### src/rtl/instr_mem_ctrl.sv
// Clocked instruction memory with valid/ready fetch, RD_WAIT read wait states and a program-load port.
// Optional even-parity protection per word is enabled with INSTR_MEM_PARITY_EN.
module instr_mem_ctrl #(
    parameter int                DATA_W   = 32,
    parameter int                ADDR_W   = 32,
    parameter int                DEPTH    = 16,
    parameter int                RD_WAIT  = 2,
    parameter logic [DATA_W-1:0] NOP_WORD = 32'b00111000100000000000000000000000
) (
    input  logic                     clk,
    input  logic                     rst_n,
    input  logic                     req_valid,
    output logic                     req_ready,
    input  logic [ADDR_W-1:0]        req_addr,
    output logic                     rsp_valid,
    input  logic                     rsp_ready,
    output logic [DATA_W-1:0]        rsp_instr,
    output logic [1:0]               rsp_err,
    input  logic                     ld_en,
    input  logic [$clog2(DEPTH)-1:0] ld_addr,
    input  logic [DATA_W-1:0]        ld_data,
`ifdef INSTR_MEM_PARITY_EN
    input  logic                     ld_par_flip,
`endif
    output logic                     busy
);

    localparam int unsigned BYTES = DATA_W / 8;
    localparam int unsigned OFF   = $clog2(BYTES);
    localparam int unsigned IW    = $clog2(DEPTH);
    localparam int unsigned CW    = (RD_WAIT > 1) ? $clog2(RD_WAIT) : 1;
    localparam logic [ADDR_W:0] LIMIT = (ADDR_W+1)'(DEPTH * BYTES);
`ifdef INSTR_MEM_PARITY_EN
    localparam int unsigned MW = DATA_W + 1;
`else
    localparam int unsigned MW = DATA_W;
`endif

    typedef enum logic [1:0] {IDLE = 2'd0, WAIT = 2'd1, RESP = 2'd2} state_t;

    state_t            state, state_nx;
    logic              rdy_en;
    logic [CW-1:0]     cnt;
    logic [MW-1:0]     mem [DEPTH];
    logic              accept;
    logic              misal, oor, par_err;
    logic [IW-1:0]     idx;
    logic [MW-1:0]     rd_word;
    logic [DATA_W-1:0] res_instr;
    logic [1:0]        res_err;

    // Fetch decode evaluated in the accept cycle and captured into the response register.
    always_comb begin
        idx     = IW'(req_addr >> OFF);
        rd_word = mem[idx];
        misal   = (req_addr & ADDR_W'(BYTES - 1)) != '0;
        oor     = {1'b0, req_addr} >= LIMIT;
`ifdef INSTR_MEM_PARITY_EN
        par_err = ^rd_word;
`else
        par_err = 1'b0;
`endif
        if (misal)        res_err = 2'b01;
        else if (oor)     res_err = 2'b10;
        else if (par_err) res_err = 2'b11;
        else              res_err = 2'b00;
        res_instr = (res_err != 2'b00) ? NOP_WORD : rd_word[DATA_W-1:0];
    end

    always_comb begin
        state_nx  = state;
        req_ready = 1'b0;
        case (state)
            IDLE: begin
                req_ready = rdy_en && !ld_en;
                if (req_valid && req_ready)
                    state_nx = (RD_WAIT > 0) ? WAIT : RESP;
            end
            WAIT:    if (cnt == CW'(RD_WAIT - 1)) state_nx = RESP;
            RESP:    if (rsp_ready) state_nx = IDLE;
            default: state_nx = IDLE;
        endcase
        accept = req_valid && req_ready;
    end

    assign rsp_valid = (state == RESP);
    assign busy      = (state != IDLE);

    // rdy_en keeps req_ready low until the first clock edge after reset release.
    always_ff @(posedge clk or negedge rst_n) begin
        if (!rst_n) begin
            state     <= IDLE;
            rdy_en    <= 1'b0;
            cnt       <= '0;
            rsp_instr <= '0;
            rsp_err   <= '0;
        end else begin
            state  <= state_nx;
            rdy_en <= 1'b1;
            if (accept) begin
                cnt       <= '0;
                rsp_instr <= res_instr;
                rsp_err   <= res_err;
            end else if (state == WAIT) begin
                cnt <= cnt + 1'b1;
            end
        end
    end

    always_ff @(posedge clk) begin
        if (ld_en) begin
`ifdef INSTR_MEM_PARITY_EN
            mem[ld_addr] <= {(^ld_data) ^ ld_par_flip, ld_data};
`else
            mem[ld_addr] <= ld_data;
`endif
        end
    end

endmodule
### config.mk
export PLATFORM = ihp-sg13g2
export DESIGN_NAME = instr_mem_ctrl
export DESIGN_NICKNAME = d
export VERILOG_FILES = /design/src/rtl/instr_mem_ctrl.sv
export SDC_FILE = /design/constraint.sdc
export NUM_CORES = 1
export LEC_CHECK = 0
export ABC_AREA = 1
export CORE_AREA = 18 18 344 266
export CTS_CLUSTER_SIZE = 4
export DETAILED_ROUTE_END_ITERATION = 16
export DIE_AREA = 0 0 362 284
export DONT_BUFFER_PORTS = 1
export HOLD_SLACK_MARGIN = 0.06
export PLACE_DENSITY = 0.81
export SYNTH_ARGS = -nofsm -noshare
export SYNTH_HDL_FRONTEND = slang
export SYNTH_SLANG_ARGS = --single-unit
### constraint.sdc
create_clock -name clk -period 1.2 [get_ports clk]
set_input_delay 0.24 -clock clk [delete_from_list [all_inputs] [get_ports clk]]
set_output_delay 0.24 -clock clk [all_outputs]
set_load 0.02 [all_outputs]
### ihp-sg13g2_excerpts/config.mk
# Excerpt of ihp-sg13g2/config.mk
# The design's config.mk overrides what is set with ?=.
export DONT_USE_CELLS += \
sg13g2_lgcp_1 \
sg13g2_sighold \
sg13g2_slgcp_1 \
sg13g2_dfrbp_2
export IO_PLACER_V ?= Metal2
export IO_PLACER_H ?= Metal3
export CORE_MARGIN ?= 17.5
export PLACE_DENSITY ?= 0.65
export MIN_ROUTING_LAYER    ?= Metal2
export MAX_ROUTING_LAYER    ?= Metal5
### ihp-sg13g2_excerpts/tech.lef
# Excerpt of ihp-sg13g2/lef/sg13g2_tech.lef
LAYER Metal2
  TYPE ROUTING ;
  DIRECTION VERTICAL ;
  PITCH 0.48 ;
  WIDTH 0.20 ;
END Metal2
LAYER Metal3
  TYPE ROUTING ;
  DIRECTION HORIZONTAL ;
  PITCH 0.42 ;
  WIDTH 0.20 ;
END Metal3
LAYER Metal4
  TYPE ROUTING ;
  DIRECTION VERTICAL ;
  PITCH 0.48 ;
  WIDTH 0.20 ;
END Metal4
LAYER Metal5
  TYPE ROUTING ;
  DIRECTION HORIZONTAL ;
  PITCH 0.42 ;
  WIDTH 0.20 ;
END Metal5
# Excerpt of ihp-sg13g2/lef/sg13g2_stdcell.lef
SITE CoreSite
  CLASS CORE ;
  SIZE 0.48 BY 3.78 ;
END CoreSite
### ihp-sg13g2_excerpts/setRC.tcl
# Excerpt of ihp-sg13g2/setRC.tcl
# Resistance in kohm and capacitance in pF, per um of wire. Final timing uses extracted values instead.
set_layer_rc -layer Metal2 -resistance 2.53519E-03 -capacitance 1.69121E-04
set_layer_rc -layer Metal3 -resistance 1.54329E-03 -capacitance 1.82832E-04
set_layer_rc -layer Metal4 -resistance 6.31424E-04 -capacitance 1.66454E-04
set_layer_rc -layer Metal5 -resistance 6.84051E-04 -capacitance 8.57431E-05
set_wire_rc -signal -resistance 2.07259E-03 -capacitance 1.73072E-04
set_wire_rc -clock -resistance 2.48603E-03 -capacitance 1.44812E-04
### ihp-sg13g2_excerpts/cells.lib
/* Excerpt of the cell library that the flow read, with its values unchanged. Cells: for some kinds
   of gate, the type with the most instances after synthesis (run 1). Some cells of the worst setup
   path after synthesis (run 1) are included. Delay tables are given for some arcs of that path, cut
   to the rows and columns near its slews and loads. Everything else is left out. */
/* ihp-sg13g2/lib/sg13g2_stdcell_typ_1p20V_25C.lib */
library (sg13g2_stdcell_typ_1p20V_25C) {
  delay_model : table_lookup;
  capacitive_load_unit (1,pf);
  leakage_power_unit : "1pW";
  time_unit : "1ns";
  voltage_unit : "1V";
  nom_temperature : 25;
  nom_voltage : 1.2;
  operating_conditions (sg13g2_stdcell_typ_1p20V_25C) {
    process : 1;
    temperature : 25;
    voltage : 1.2;
  }
  lu_table_template (TIMING_DELAY_7x7ds1) {
    variable_1 : input_net_transition;
    variable_2 : total_output_net_capacitance;
  }
  cell (sg13g2_buf_16) {
    area : 45.36;
    pin (X) {
      direction : "output";
      function : "A";
      timing () {
        related_pin : "A";
        timing_sense : positive_unate;
        timing_type : combinational;
        cell_rise (TIMING_DELAY_7x7ds1) {
          index_1 ("0.0186, 0.0966, 0.174");
          index_2 ("0.001, 0.3744");
          values ( \
            "0.0559696, 0.129942", \
            "0.09361, 0.168776", \
            "0.118026, 0.195208" \
          );
        }
      }
    }
    pin (A) {
      direction : "input";
      capacitance : 0.0170499;
    }
  }
  cell (sg13g2_dfrbpq_1) {
    area : 48.9888;
    cell_leakage_power : 510.516;
    pin (Q) {
      direction : "output";
      function : "IQ";
    }
    pin (CLK) {
      direction : "input";
      capacitance : 0.00276968;
    }
    pin (D) {
      direction : "input";
      capacitance : 0.00141962;
    }
    pin (RESET_B) {
      direction : "input";
      capacitance : 0.00508666;
    }
    ff (IQ,IQN) {
      clear : "RESET_B'";
      clocked_on : "CLK";
      next_state : "D";
    }
  }
  cell (sg13g2_nand2_1) {
    area : 7.2576;
    cell_leakage_power : 81.2456;
    pin (Y) {
      direction : "output";
      function : "!(A*B)";
      timing () {
        related_pin : "B";
        timing_sense : negative_unate;
        timing_type : combinational;
        cell_fall (TIMING_DELAY_7x7ds1) {
          index_1 ("0.0186, 0.0966, 0.174");
          index_2 ("0.001, 0.0234");
          values ( \
            "0.0350609, 0.128175", \
            "0.0596944, 0.16506", \
            "0.0739712, 0.196359" \
          );
        }
      }
    }
    pin (A) {
      direction : "input";
      capacitance : 0.00288593;
    }
    pin (B) {
      direction : "input";
      capacitance : 0.00297812;
    }
  }
  cell (sg13g2_nand2_2) {
    area : 10.8864;
    pin (Y) {
      direction : "output";
      function : "!(A*B)";
      timing () {
        related_pin : "B";
        timing_sense : negative_unate;
        timing_type : combinational;
        cell_fall (TIMING_DELAY_7x7ds1) {
          index_1 ("0.0186, 0.0966");
          index_2 ("0.001, 0.0468");
          values ( \
            "0.0335398, 0.133185", \
            "0.0573555, 0.170153" \
          );
        }
      }
    }
    pin (A) {
      direction : "input";
      capacitance : 0.00559162;
    }
    pin (B) {
      direction : "input";
      capacitance : 0.00571313;
    }
  }
  cell (sg13g2_nor2_1) {
    area : 7.2576;
    pin (Y) {
      direction : "output";
      function : "!(A+B)";
      timing () {
        related_pin : "A";
        timing_sense : negative_unate;
        timing_type : combinational;
        cell_rise (TIMING_DELAY_7x7ds1) {
          index_1 ("0.0186, 0.0966, 0.174");
          index_2 ("0.001, 0.0234");
          values ( \
            "0.0419479, 0.172917", \
            "0.0656106, 0.20404", \
            "0.078468, 0.231196" \
          );
        }
      }
    }
    pin (A) {
      direction : "input";
      capacitance : 0.00304068;
    }
    pin (B) {
      direction : "input";
      capacitance : 0.00291906;
    }
  }
  cell (sg13g2_nor3_2) {
    area : 16.3296;
    pin (Y) {
      direction : "output";
      function : "!(A+B+C)";
      timing () {
        related_pin : "B";
        timing_sense : negative_unate;
        timing_type : combinational;
        cell_rise (TIMING_DELAY_7x7ds1) {
          index_1 ("0.0186, 0.0966");
          index_2 ("0.001, 0.0468");
          values ( \
            "0.0646975, 0.269395", \
            "0.0892436, 0.298488" \
          );
        }
      }
    }
    pin (A) {
      direction : "input";
      capacitance : 0.00575969;
    }
    pin (B) {
      direction : "input";
      capacitance : 0.0057518;
    }
    pin (C) {
      direction : "input";
      capacitance : 0.00557185;
    }
  }
  cell (sg13g2_o21ai_1) {
    area : 9.072;
    cell_leakage_power : 126.64;
    pin (Y) {
      direction : "output";
      function : "!((A1+A2)*B1)";
    }
    pin (A1) {
      direction : "input";
      capacitance : 0.00337155;
    }
    pin (A2) {
      direction : "input";
      capacitance : 0.0033406;
    }
    pin (B1) {
      direction : "input";
      capacitance : 0.00320963;
    }
  }
}
Word-level counts from Yosys, hierarchy flattened --
Memories as Yosys holds them, arrays and structs flattened. Index checks and enable logic that the tools add are counted.
Operators by class: add/subtract/negate cells 1, multipliers 0, div/mod/pow operators 0, magnitude comparators 1, equal/unequal tests 5, shift operators 0, mux-type cells 12, bitwise operators 0, reduce and logical (&&, ||, !) cells 10
Operator list (count):
- greater-or-equal comparator 32 x 7 -> 1 bit (second input constant) | 1
- 2-to-1 mux 32 bit | 1
- nonzero test 32 bit | 1
- 2-to-1 mux 2 bit | 5
- case mux 2 bit (3 select lines) | 1
- nonzero test 2 bit | 3
- 2-to-1 mux 1 bit | 5
- != test 2 bit (second input constant) | 2
- logical AND 1 bit | 3
- AND reduction 3 bit | 1
- == test 2 x 1 -> 1 bit (second input constant) | 1
- == test 2 bit (second input constant) | 1
- zero test 2 bit | 1
- != test 2 x 1 -> 1 bit (second input constant) | 1
- adder 1 bit (second input constant) | 1
- zero test 1 bit | 1
Storage, ports and cells: register bits after elaboration 38, bits in latches 0, bits in writable memories 512, ROM bits 0, input port bits 73, output and inout port bits 37, word-level logic and storage cells 35, memories kept 1
Memories:
- mem | depth 16, width 32, rd ports 1, clocked after Yosys merged registers in 0, wr ports 1, line 44 | logic [MW-1:0] mem [DEPTH];

Logic depth before layout (Yosys ltp) --
Gate-level depths: netlist (run 1).
word-level depth 5, mapped depth 11, gate-level depth less buffers 8

Worst setup path after synthesis (run 1) --
Ideal clock, no wire load.
path type input-to-reg, start point input port req_addr[22], end point register rsp_instr[29], library setup time 118 ps, data arrival time 901 ps, required time 1082 ps, slack 181 ps, cell stages on the path 10, buffers on the path 2, cell sequence nor2_1 nand2_1 nor2b_1 nand2_1 nor3_2 buf_8 buf_16 nand2_2 nor2b_2 nor2b_2
On the way: longest elaborated chain between the ends 5
RTL lines:
- start, declared | line 14 | input logic [ADDR_W-1:0] req_addr,
- greater-or-equal comparator 32 x 7 -> 1 bit | line 57 | oor = {1'b0, req_addr} >= LIMIT;
- 2-to-1 mux 2 bit | line 64 | else if (oor) res_err = 2'b10;
- 2-to-1 mux 2 bit | line 63 | if (misal) res_err = 2'b01;
- nonzero test 2 bit | line 67 | res_instr = (res_err != 2'b00) ? NOP_WORD : rd_word[DATA_W-1:0];
- 2-to-1 mux 32 bit | line 67
- end signal, assigned | line 102 | rsp_instr <= res_instr;
- end, declared | line 17 | output logic [DATA_W-1:0] rsp_instr,
Every way passes these cells. A chain may end at the register's enable or synchronous reset.

Worst setup path after layout (run 1) --
start point register rdy_en, end point register rsp_instr[17]
On the way: longest elaborated chain between the ends 3
RTL lines:
- start, declared | line 42 | logic rdy_en;
- start signal, assigned | line 93 | rdy_en <= 1'b0;
- start signal, assigned | line 99 | rdy_en <= 1'b1;
- logical AND 1 bit | line 75 | req_ready = rdy_en && !ld_en;
- 2-to-1 mux 1 bit | line 73 | case (state)
- logical AND 1 bit | line 83 | accept = req_valid && req_ready;
Every way passes these cells.

The excerpt's cells in the synthesized netlist (run 1) --
Instances and area:
- nand2_1 | count 937, total area 6800.4 um^2
- dfrbpq_1 | count 550, total area 26943.8 um^2
- o21ai_1 | count 459, total area 4164.0 um^2
- nor2_1 | count 108, total area 783.8 um^2
- buf_16 | count 4, total area 181.4 um^2
- nor3_2 | count 3, total area 49.0 um^2
- nand2_2 | count 2, total area 21.8 um^2
- types not in the excerpt (19) | count 987, total area 9932.0 um^2
- all cells | count 3050, total area 48876.3 um^2

Slew, load and delay along the worst setup path after synthesis (run 1) --
Ideal clock, no wire load.
Start of the path: path type input-to-reg, input arrival 0.2400 ns
Arcs:
- nor2_1 | arc A -> Y, edge in and out fall -> rise, input slew 0.0000 ns, output load 0.0031 pF, arc delay 0.0484 ns
- nand2_1 | arc B -> Y, edge in and out rise -> fall, input slew 0.0420 ns, output load 0.0028 pF, arc delay 0.0504 ns
- nor2b_1 | arc A -> Y, edge in and out fall -> rise, input slew 0.0331 ns, output load 0.0031 pF, arc delay 0.0522 ns
- nand2_1 | arc B -> Y, edge in and out rise -> fall, input slew 0.0473 ns, output load 0.0090 pF, arc delay 0.0792 ns
- nor3_2 | arc B -> Y, edge in and out fall -> rise, input slew 0.0717 ns, output load 0.0087 pF, arc delay 0.1164 ns
- buf_8 | arc A -> X, edge in and out rise -> rise, input slew 0.0969 ns, output load 0.0582 pF, arc delay 0.1165 ns
- buf_16 | arc A -> X, edge in and out rise -> rise, input slew 0.0449 ns, output load 0.0367 pF, arc delay 0.0758 ns
- nand2_2 | arc B -> Y, edge in and out rise -> fall, input slew 0.0243 ns, output load 0.0055 pF, arc delay 0.0452 ns
- nor2b_2 | arc A -> Y, edge in and out fall -> rise, input slew 0.0361 ns, output load 0.0058 pF, arc delay 0.0500 ns
- nor2b_2 | arc A -> Y, edge in and out rise -> fall, input slew 0.0451 ns, output load 0.0014 pF, arc delay 0.0272 ns
End of the path: data arrival time 0.9013 ns, required time 1.0820 ns, slack 0.1806 ns

==> run_results.csv, run 1 <==
group,metric,value,unit
worst_setup_path,arrival,1.51,ns
layout,nFillCells,2919,
sta,relSlewSlack,0.8187,
layout,regArea,26950,µm²
floorplanning,tap_cells,0,
floorplanning,dieArea,102800,µm²
placed_design,io_buffers,0,
floorplanning,initial_core_util,0.6113,
power_and_ir_drop,p_leak,1683,nW
floorplanning,die_x,362,µm
worst_setup_path,reg2reg_depth,8,
worst_setup_path,crit_slowest_cell,"nand3_1",
layout,instances_no_fill,3900,
clock_tree,cts_sinks,550,
worst_setup_path,rr_startpoint,"rdy_en",
worst_setup_path,critPathCaptureType,"flip-flop",
route,drc,0,
synthesis,syn_area,48880,µm²
layout,fin_util,0.7827,
route,routed_via_density,6.266,
layout,antenna_cells,0,
sta,finalSetupTns,-0.1849,ns
power_and_ir_drop,vdd_drop_max,19.48,mV
route,post_drt_wl_per_cell,30.36,µm
layout,area_growth,28.05,%
power_and_ir_drop,power,67.82,mW
worst_setup_path,crit_chain,"nor2b_2, nand4_1, nor3_2, buf_8, buf_16, buf_16, nand3_1, nand2_1",
layout,fin_nets,3964,
sta,hold_violations,0,
layout,multi_input_area,17470,µm²
sta,layout_setup_ws,-0.05242,ns
synthesis,synthDistinctLibCells,26,
route,drt_first_pass_iters,5,
synthesis,synth_top_area_cell,"dfrbpq_1",
route,via_count,24440,
clock_tree,clockBufferDepth,4,
sta,fin_worst_skew,0.01091,ns
route,drt-initial-drc-count,1988,
worst_setup_path,startpoint,"rdy_en",
sta,setup_viol,7,
clock_tree,ctsHtreeMaxLevel,5,
sta,fin_crit_sh,1.044,
sta,rsz0062_at_grt,"yes",
synthesis,synthTopCellsByArea,"dfrbpq_1 55%, nand2_1 14%, o21ai_1 8.5%",
clock_tree,cts-root-buf,"buf_16",
clock_tree,cts_tree,"done",
sta,slew_violations,0,
floorplanning,rows,65,
synthesis,synth-seq-area-share,0.5513,
worst_setup_path,critPathRequiredTime,1.46,ns
worst_setup_path,start_kind,"flip-flop",
worst_setup_path,crit_buf_inv,3,
worst_setup_path,regToRegEndpoint,"rsp_instr[17]",
synthesis,yosysMostFrequentCell,"nand2_1",
clock_tree,cts_inserted_buffers,187,
floorplanning,die_h,284,µm
power_and_ir_drop,p_per_area,1084,nW/µm²
global_route,overflow,0,
worst_setup_path,crit_fanout,3,
global_route,antenna_found_initial,1,
synthesis,yosysTopAreaCellShare,0.5513,
placed_design,placed_area,52850,µm²
clock_tree,clkSlewWorstSetupHoldPaths,0.02,ns
worst_setup_path,critPathMaxStageDelay,0.20,ns
hold_path,hold_class,"primary input to flip-flop",
sta,hold_ws,0.07112,ns
global_route,grt_use_total,0.1464,
synthesis,synth_flop_cell,"dfrbpq_1",
global_route,grt_pass1_wl,177400,µm
floorplanning,core-area,79960,µm²
placed_design,placed_cells,3667,
layout,drive_gt1_frac,0.1046,
placed_design,dp_hpwl,74650,µm
worst_setup_path,cp.depth,8,
global_route,grt_pass1_vias,23800,
outcome,violations,"fanout limit, setup timing",
placed_design,dp_worst_setup_slack,-0.4046,ns
run,cap_violations,0,
layout,postLayoutCellArea,62580,µm²
worst_setup_path,rrSetupSlack,-0.05,ns
sta,fmax,0.7985,GHz
synthesis,yosysWarnings,1,
floorplanning,ios,110,
synthesis,ys_ff_latch,550,
synthesis,synthTopCellsByCount,"937 x nand2_1, 550 x dfrbpq_1, 459 x o21ai_1",
route,ant_nets,0,
sta,period_minus_slack,1.252,ns
global_route,grt_max_degree,236,
clock_tree,insertion_delay,0.39,ns
sta,worst_pin_slew,0.4545,ns
placed_design,gp_congestion,0.5145,
sta,fanout_violations,2,
synthesis,syn_avg_cell_area,16.03,µm²
synthesis,syn_inst,3050,
route,wl,118400,µm
worst_setup_path,critPathTopFamily,"simple AND/OR/NAND/NOR gates",
worst_setup_path,crit_end,"rsp_instr[17]",
worst_setup_path,crit_type,"flip-flop to flip-flop",
outcome,status,"finished with violations",
worst_setup_path,cpMostUsedCell,"buf_16",
-- report_power, final --
group | internal [mW] | switching (mW)
Sequential | 29.5 | 1.39
Clock | 23.8 | 8.20
Combinational | 2.02 | 2.94
Total | 55.3 | 12.5
-- flip-flops by register name, summed over array words and instances, names as in the netlist --
signal / cells
rsp_err: 2
cnt: 1
rdy_en: 1
state: 2
mem: 512
rsp_instr: 32
-- cells in the final DEF (no fill, tap or decap), types with 3 or more instances in the layout --
master and count:
tiehi 513, nand3_1 439, nand2_2 8, buf_16 209, nor2b_1 10, nor2_1 108
nand2_1 931, nand2b_1 35, nor3_2 3, buf_8 49, buf_4 45, buf_1 197
o21ai_1 459, inv_1 103, dfrbpq_1 549, buf_2 78, a21oi_1 118, nor2b_2 6
dlygate4sd3_1 25, inv_2 4
-- worst min path at each step --
stage | from | end | slack, ns | cells past startpoint
CTS | rst_n | rsp_instr[29] | -0.07 | 0
floorplan | mem[1][23] | mem[1][23] | 0.27 | 2
global route | ld_data[11] | mem[8][11] | 0.07 | 2
detailed placement | mem[2][23] | mem[2][23] | 0.28 | 2
global placement | mem[0][23] | mem[0][23] | 0.28 | 2
finish | req_addr[3] | rsp_instr[29] | 0.07 | 4
-- tightest hold or removal path, stage by stage --
cell and delay (ns):
nand3_1 0.05, nand2_2 0.05, nor2b_2 0.05, nor2b_2 0.03
-- final cells by class --
type / count / share of cell area
Timing Repair Buffer: 406 / 0.07828
Tie cell: 513 / 0.05949
Clock buffer: 197 / 0.1428
Clock inverter: 1 / 0.0001160
Multi-Input combinational cell: 2125 / 0.2791
Inverter: 108 / 0.009654
Sequential cell: 550 / 0.4306
-- routing by layer --
| metal | up-vias | wire (µm) | GRT usage |
|---|---|---|---|
| Metal5 | - | 337 | 0.0006269 |
| Metal4 | 33 | 9307 | 0.01286 |
| Metal3 | 1317 | 52170 | 0.2342 |
| Metal2 | 11430 | 56600 | 0.3513 |
| Metal1 | 11660 | - | - |
-- timing repair --
action,CTS,global route
resized for setup,19,11
pin swaps,20,3
setup buffers,6,3
hold buffers,24,2
setup endpoints to repair,17,32
endpoints found under the hold margin,106,33
-- cells by family after synthesis --
family,synth area share
DFF,0.5513
AOI/OAI and AO/OA,0.1071
and+or+nand+nor,0.2498
buffers and inverters,0.09173
other,0.0001485
No activity file was read; power rests on OpenSTA's default activity.
==> run 2, diff against run 1 <==
- BUFFER_PORTS_ARGS: not set -> -buffer_cell sg13g2_buf_2
- CORE_AREA: 18 18 344 266 -> 18 18 364 281
- DIE_AREA: 0 0 362 284 -> 0 0 382 299
- DONT_BUFFER_PORTS: 1 -> not set
- PLACE_DENSITY: 0.81 -> 0.78
- clock period: 1.2 -> 1.1 ns (I/O delays scaled with it)
==> run 2 against run 1 <==
The flow still finishes with violations (fanout limit, setup timing); non-clock buffer count rose by 238; highest routed layer unchanged; utilization down 4.8 points; final area up 5.8%; critical endpoint is now req_ready; worst setup slack better by 0.0042 ns; power up 10%; global-route usage is 1.3 points lower; first-iteration DRC count shrank 11%; die area increased by 11%.
==> run_results.csv, run 2 (synthesis gave the netlist of run 1 again) <==
group,metric,value,unit
outcome,status,"finished with violations",
outcome,violations,"fanout limit, setup timing",
layout,layout_commonest_cell,"nand2_1",
global_route,grt_use_total,0.1338,
clock_tree,clkSlewWorstSetupHoldPaths,0.02,ns
worst_setup_path,crit_fanout,2,
floorplanning,core-area,90140,µm²
layout,instances_no_fill,4138,
worst_setup_path,reg2reg_depth,8,
global_route,grt_pass1_wl,179200,µm
route,via_count,24690,
placed_design,placed_cells,3920,
sta,fmax,0.8709,GHz
route,routed_via_density,5.967,
layout,antenna_cells,0,
layout,drive_gt1_frac,0.1626,
floorplanning,tap_cells,0,
sta,relSlewSlack,0.8812,
sta,slew_violations,0,
floorplanning,initial_core_util,0.5422,
route,ant_nets,0,
clock_tree,cts-root-buf,"buf_16",
worst_setup_path,startpoint,"rdy_en",
global_route,metal2_usage,0.3229,
route,drt_first_pass_iters,5,
layout,fin_nets,4202,
sta,fanout_violations,1,
clock_tree,cts_tree,"done",
layout,area_growth,35.49,%
layout,largest_reg_flops,512,
worst_setup_path,rrSetupSlack,-0.03,ns
layout,postLayoutCellArea,66220,µm²
route,wl,119500,µm
power_and_ir_drop,vdd_drop_max,16.78,mV
run,cap_violations,0,
sta,rsz0062_at_grt,"yes",
worst_setup_path,critPathRequiredTime,0.88,ns
worst_setup_path,critPathCaptureType,"output pin",
global_route,top_usage_layer,"Metal2",
global_route,antenna_found_initial,0,
worst_setup_path,regToRegEndpoint,"rsp_instr[1]",
hold_path,hold_class,"primary input to flip-flop",
hold_path,hold_start,"ld_data[8]",
floorplanning,die_x,382,µm
global_route,metal3_usage,0.2139,
sta,fin_crit_sh,1.044,
layout,final_cell_mix,"934 x nand2_1, 550 x dfrbpq_1, 513 x tiehi",
hold_path,min_to,"mem[11][8]",
clock_tree,ctsHtreeMaxLevel,5,
sta,period_minus_slack,1.148,ns
power_and_ir_drop,p_leak,2153,nW
route,drc,0,
worst_setup_path,crit_type,"flip-flop to output pin",
sta,fin_worst_skew,0.01215,ns
floorplanning,die_h,299,µm
global_route,grt_max_degree,17,
clock_tree,insertion_delay,0.40,ns
clock_tree,cts_inserted_buffers,187,
placed_design,gp_congestion,0.5079,
placed_design,io_buffers,109,
clock_tree,clockBufferDepth,4,
worst_setup_path,rr_startpoint,"rdy_en",
floorplanning,dieArea,114200,µm²
placed_design,placed_area,56650,µm²
global_route,grt_pass1_vias,24350,
floorplanning,ios,110,
global_route,metal4_usage,0.01121,
power_and_ir_drop,p_per_area,1128,nW/µm²
worst_setup_path,start_kind,"flip-flop",
placed_design,dp_hpwl,82380,µm
route,drt-initial-drc-count,1764,
sta,hold_violations,0,
route,post_drt_wl_per_cell,28.87,µm
sta,setup_viol,14,
clock_tree,cts_sinks,550,
floorplanning,rows,69,
sta,worst_pin_slew,0.2978,ns
global_route,overflow,0,
sta,layout_setup_ws,-0.04823,ns
layout,reg_top3,"mem: 512 flops, rsp_instr: 32 flops",
layout,top_register,"mem",
hold_path,worstHoldPathCells,3,
worst_setup_path,arrival,0.93,ns
## run 2: changes by cell type in the layout (fill, tap and decap cells not counted), moves of 3 or more
| cell | delta |
|---|---|
| buf_2 | +129 |
| nand2_1 | +3 |
| buf_4 | +56 |
| nand2_2 | -3 |
| buf_1 | -19 |
| dlygate4sd3_1 | -12 |
| buf_8 | +83 |
## run 2: how the worst max path moves through the flow
stage	to	slack, ns
3_5_place_dp	rsp_instr[28]	-0.46
6_report	req_ready	-0.05
2_1_floorplan	rsp_instr[29]	0.10
3_3_place_gp	rsp_instr[20]	-0.25
5_1_grt	rsp_instr[20]	-0.14
4_1_cts	req_ready	-0.09
## run 2: report_power, final
group / internal (mW) / switching (mW)
combinational: 2.55 / 3.39
clock: 25.9 / 9.07
sequential: 32.2 / 1.53
## run 2: critical path, stage by stage (launching register included)
cell      delay [ns]
dfrbpq_1        0.17
nor2b_2         0.10
buf_1           0.07
and2_2          0.11
buf_8           0.08
## run 2: what timing repair did
item	in CTS	in global routing
endpoints found under the setup margin	30	35
hold buffers	13	0
setup buffers	4	3
gates resized for setup	15	11
pin swaps	17	14
hold endpoints to repair	33	0
## run 2: area by class of cell
cell class / count / area [µm²]
clock buffer: 197 / 8936
timing repair buffer: 644 / 8551
fill: 3586 / 23920
sequential: 550 / 26940
clock inverter: 1 / 7.258
inverter: 108 / 598.8
multi-input combinational: 2125 / 17460
tie: 513 / 3723
## run 2: per-stage QoR
step / utilization / setup WS (ns) / TNS, ns / hold WS (ns) / total power, mW
4_1_cts: 0.7333 / -0.08962 / -0.4412 / 0.06055 / 74.28
5_1_grt: 0.7347 / -0.1439 / -2.960 / 0.06605 / 76.46
2_1_floorplan: - / 0.1006 / 0 / 0.2654 / 37.13
3_5_place_dp: 0.6285 / -0.4570 / -37.51 / 0.2793 / 39.20
6_report: 0.7347 / -0.04823 / -0.1634 / 0.08014 / 74.67
3_3_place_gp: 0.6284 / -0.2499 / -28.10 / 0.2738 / 38.85
## run 2: metal layers
layer	vias up	wire [µm]
Metal1	12150	-
Metal2	11320	57770
Metal3	1203	52810
Metal4	20	8743
Metal5	-	146
==> run 3, diff against run 2 <==
- ABC_AREA: 1 -> not set
- CORE_AREA: 18 18 364 281 -> 18 18 357 276
- DIE_AREA: 0 0 382 299 -> 0 0 375 294
==> run 3 against run 2 <==
The flow still finishes with violations (fanout limit, setup timing); via count decreased by 22%; synthesized cell count shrank 33%; worst setup slack lost 0.21 ns; worst hold slack better by 0.093 ns; fmax decreased by 16%; flip-flop and latch count unchanged; cell count decreased by 26%; clock skew barely moved; count of clock-buffer cells in the layout unchanged; register-to-register slack got worse by 0.23 ns; combinational power increased by 23%; utilization rose by 2.1 points; critical endpoint is now rsp_instr[26]; largest power group unchanged.
==> run_results.csv, run 3 <==
group,metric,value,unit
synthesis,syn_avg_cell_area,22.94,µm²
power_and_ir_drop,p_per_area,1164,nW/µm²
layout,largest_reg_flops,512,
sta,fmax,0.7350,GHz
global_route,grt_max_degree,17,
worst_setup_path,regToRegEndpoint,"rsp_instr[26]",
sta,hold_ws,0.1734,ns
layout,fin_util,0.7554,
route,ant_nets,0,
global_route,overflow,0,
layout,fin_nets,3146,
floorplanning,ios,110,
synthesis,yosysMostFrequentCell,"mux2_1",
placed_design,dp_hpwl,73730,µm
outcome,violations,"fanout limit, setup timing",
clock_tree,cts-root-buf,"buf_16",
route,wirelength_metal2,57880,µm
synthesis,yosysTopAreaCellShare,0.5737,
floorplanning,initial_core_util,0.5399,
synthesis,synthTopCellsByArea,"dfrbpq_1 57%, mux2_1 26%, a221oi_1 3.0%",
route,drc,0,
floorplanning,dieArea,110300,µm²
power_and_ir_drop,power,76.47,mW
hold_path,worstHoldPathCells,3,
sta,relSlewSlack,0.8444,
clock_tree,cts_sinks,550,
placed_design,gp_congestion,0.5024,
route,routed_via_density,6.235,
layout,antenna_cells,0,
synthesis,synth-seq-area-share,0.5737,
floorplanning,die_h,294,µm
worst_setup_path,reg2reg_depth,7,
outcome,status,"finished with violations",
sta,fanout_violations,1,
clock_tree,clkSlewWorstSetupHoldPaths,0.02,ns
clock_tree,cts_inserted_buffers,187,
route,drt-initial-drc-count,1222,
worst_setup_path,start_kind,"flip-flop",
clock_tree,cts_tree,"done",
route,post_drt_wl_per_cell,34.92,µm
synthesis,synth_top_area_cell,"dfrbpq_1",
floorplanning,core-area,86980,µm²
worst_setup_path,crit_type,"flip-flop to flip-flop",
floorplanning,die_x,375,µm
synthesis,ys_ff_latch,550,
route,via_count,19220,
synthesis,synthTopCellsByCount,"664 x mux2_1, 550 x dfrbpq_1, 113 x buf_1",
global_route,grt_pass1_vias,20220,
layout,final_cell_mix,"664 x mux2_1, 549 x dfrbpq_1, 513 x tiehi",
synthesis,synthDistinctLibCells,28,
sta,fin_crit_sh,1.237,
run,cap_violations,0,
synthesis,synth_flop_cell,"dfrbpq_1",
clock_tree,clockBufferDepth,4,
worst_setup_path,arrival,1.58,ns
sta,fin_worst_skew,0.01243,ns
sta,setup_viol,36,
global_route,antenna_found_initial,0,
worst_setup_path,crit_fanout,4,
route,dr_wl_metal3,44660,µm
floorplanning,rows,68,
clock_tree,ctsHtreeMaxLevel,5,
sta,layout_setup_ws,-0.2606,ns
route,drt_first_pass_iters,6,
route,top_layer_used,"Metal5",
placed_design,io_buffers,109,
worst_setup_path,rr_startpoint,"state[1]",
synthesis,yosysWarnings,1,
sta,period_minus_slack,1.361,ns
route,wl,107600,µm
sta,rsz0062_at_grt,"yes",
placed_design,placed_area,55370,µm²
layout,reg_top3,"mem: 512 flops, rsp_instr: 32 flops",
layout,postLayoutCellArea,65710,µm²
worst_setup_path,critPathCaptureType,"flip-flop",
synthesis,syn_area,46970,µm²
clock_tree,insertion_delay,0.39,ns
layout,top_register,"mem",
hold_path,min_to,"cnt",
power_and_ir_drop,p_leak,2083,nW
sta,finalSetupTns,-6.166,ns
sta,hold_violations,0,
layout,layout_commonest_cell,"mux2_1",
layout,nFillCells,2957,
hold_path,hold_class,"primary input to flip-flop",
layout,drive_gt1_frac,0.1833,
worst_setup_path,rrSetupSlack,-0.26,ns
worst_setup_path,critPathRequiredTime,1.32,ns
power_and_ir_drop,vdd_drop_max,32.49,mV
global_route,grt_use_total,0.1252,
route,dr_wl_metal4,4998,µm
synthesis,syn_inst,2047,
sta,worst_pin_slew,0.3900,ns
hold_path,hold_start,"req_valid",
global_route,grt_pass1_wl,160100,µm
sta,slew_violations,0,
layout,area_growth,39.91,%
floorplanning,tap_cells,0,
## run 3: cell count changes in the layout (fill, tap and decap cells not counted), sizes merged, moves of 99 or more
| cell | delta |
|---|---|
| nand2 | -879 |
| mux2 | +664 |
| nand3 | -437 |
| o21ai | -375 |
| buf | -104 |
| inv | -99 |
## run 3: worst max path at each step
stage | start | to | slack [ns] | depth (start not counted)
after global routing | state[0] | rsp_instr[17] | -0.33 | 7
after global placement | req_addr[3] | rsp_instr[25] | -0.35 | 6
after CTS | state[0] | req_ready | -0.25 | 5
after floorplan | state[1] | rsp_instr[0] | -0.12 | 9
final | state[1] | rsp_instr[26] | -0.26 | 7
after detailed placement | req_addr[2] | rsp_instr[13] | -0.81 | 11
## run 3: area by class of cell
type	count	area, µm²	share of cell area
flip-flops and latches	550	26950	0.4101
multi-input cells	1257	18010	0.2741
clock buffers	197	8936	0.1360
repair buffers	555	8036	0.1223
tie cells	513	3723	0.05666
inverters	9	48.99	0.0007455
clock inverters	1	7.258	0.0001104
## run 3: critical path, stage by stage, from the launching register on
cell and delay [ns]:
dfrbpq_1 0.17, or2_1 0.13, or4_1 0.22, nor3_2 0.15, nand2_2 0.13, buf_8 0.13
buf_8 0.09, a221oi_1 0.18
## run 3: cells by family after synthesis
| kind of cell | after synthesis | share of synthesized area |
|---|---|---|
| muxes | 664 | 0.2565 |
| DFF | 550 | 0.5737 |
| and+or+nand+nor | 289 | 0.05316 |
| other | 1 | 0.0001545 |
| buffers and inverters | 239 | 0.04516 |
| AOI/OAI and AO/OA | 303 | 0.07098 |
| xor gates and xnor gates | 1 | 0.0003091 |
## run 3: through the flow
step                setup slack [ns]  cells
global route                 -0.3292   3082
floorplan                    -0.1183   2559
CTS                          -0.2513   3074
detailed placement           -0.8053   2840
finish                       -0.2606   3082
global placement             -0.3455   2838
## run 3: timing repair
item | CTS | global route
hold buffers | 28 | 0
endpoints found under the hold margin | 79 | 0
endpoints found under the setup margin | 35 | 38
gates cloned | 0 | 0
setup buffers | 11 | 8
gates resized for setup | 61 | 22
pin swaps | 52 | 17
## run 3: layer usage
layer	track usage	vias up
Metal2	0.3227	9148
Metal5	0	-
Metal4	0.004624	12
Metal3	0.1891	682
Metal1	-	9375
## run 3: power by group
group          switching, mW  total [mW]  internal, mW
combinational           2.91        7.31          4.40
clock                   8.90        34.8          25.9
sequential              1.63        34.3          32.7
total                   13.4        76.5          63.0
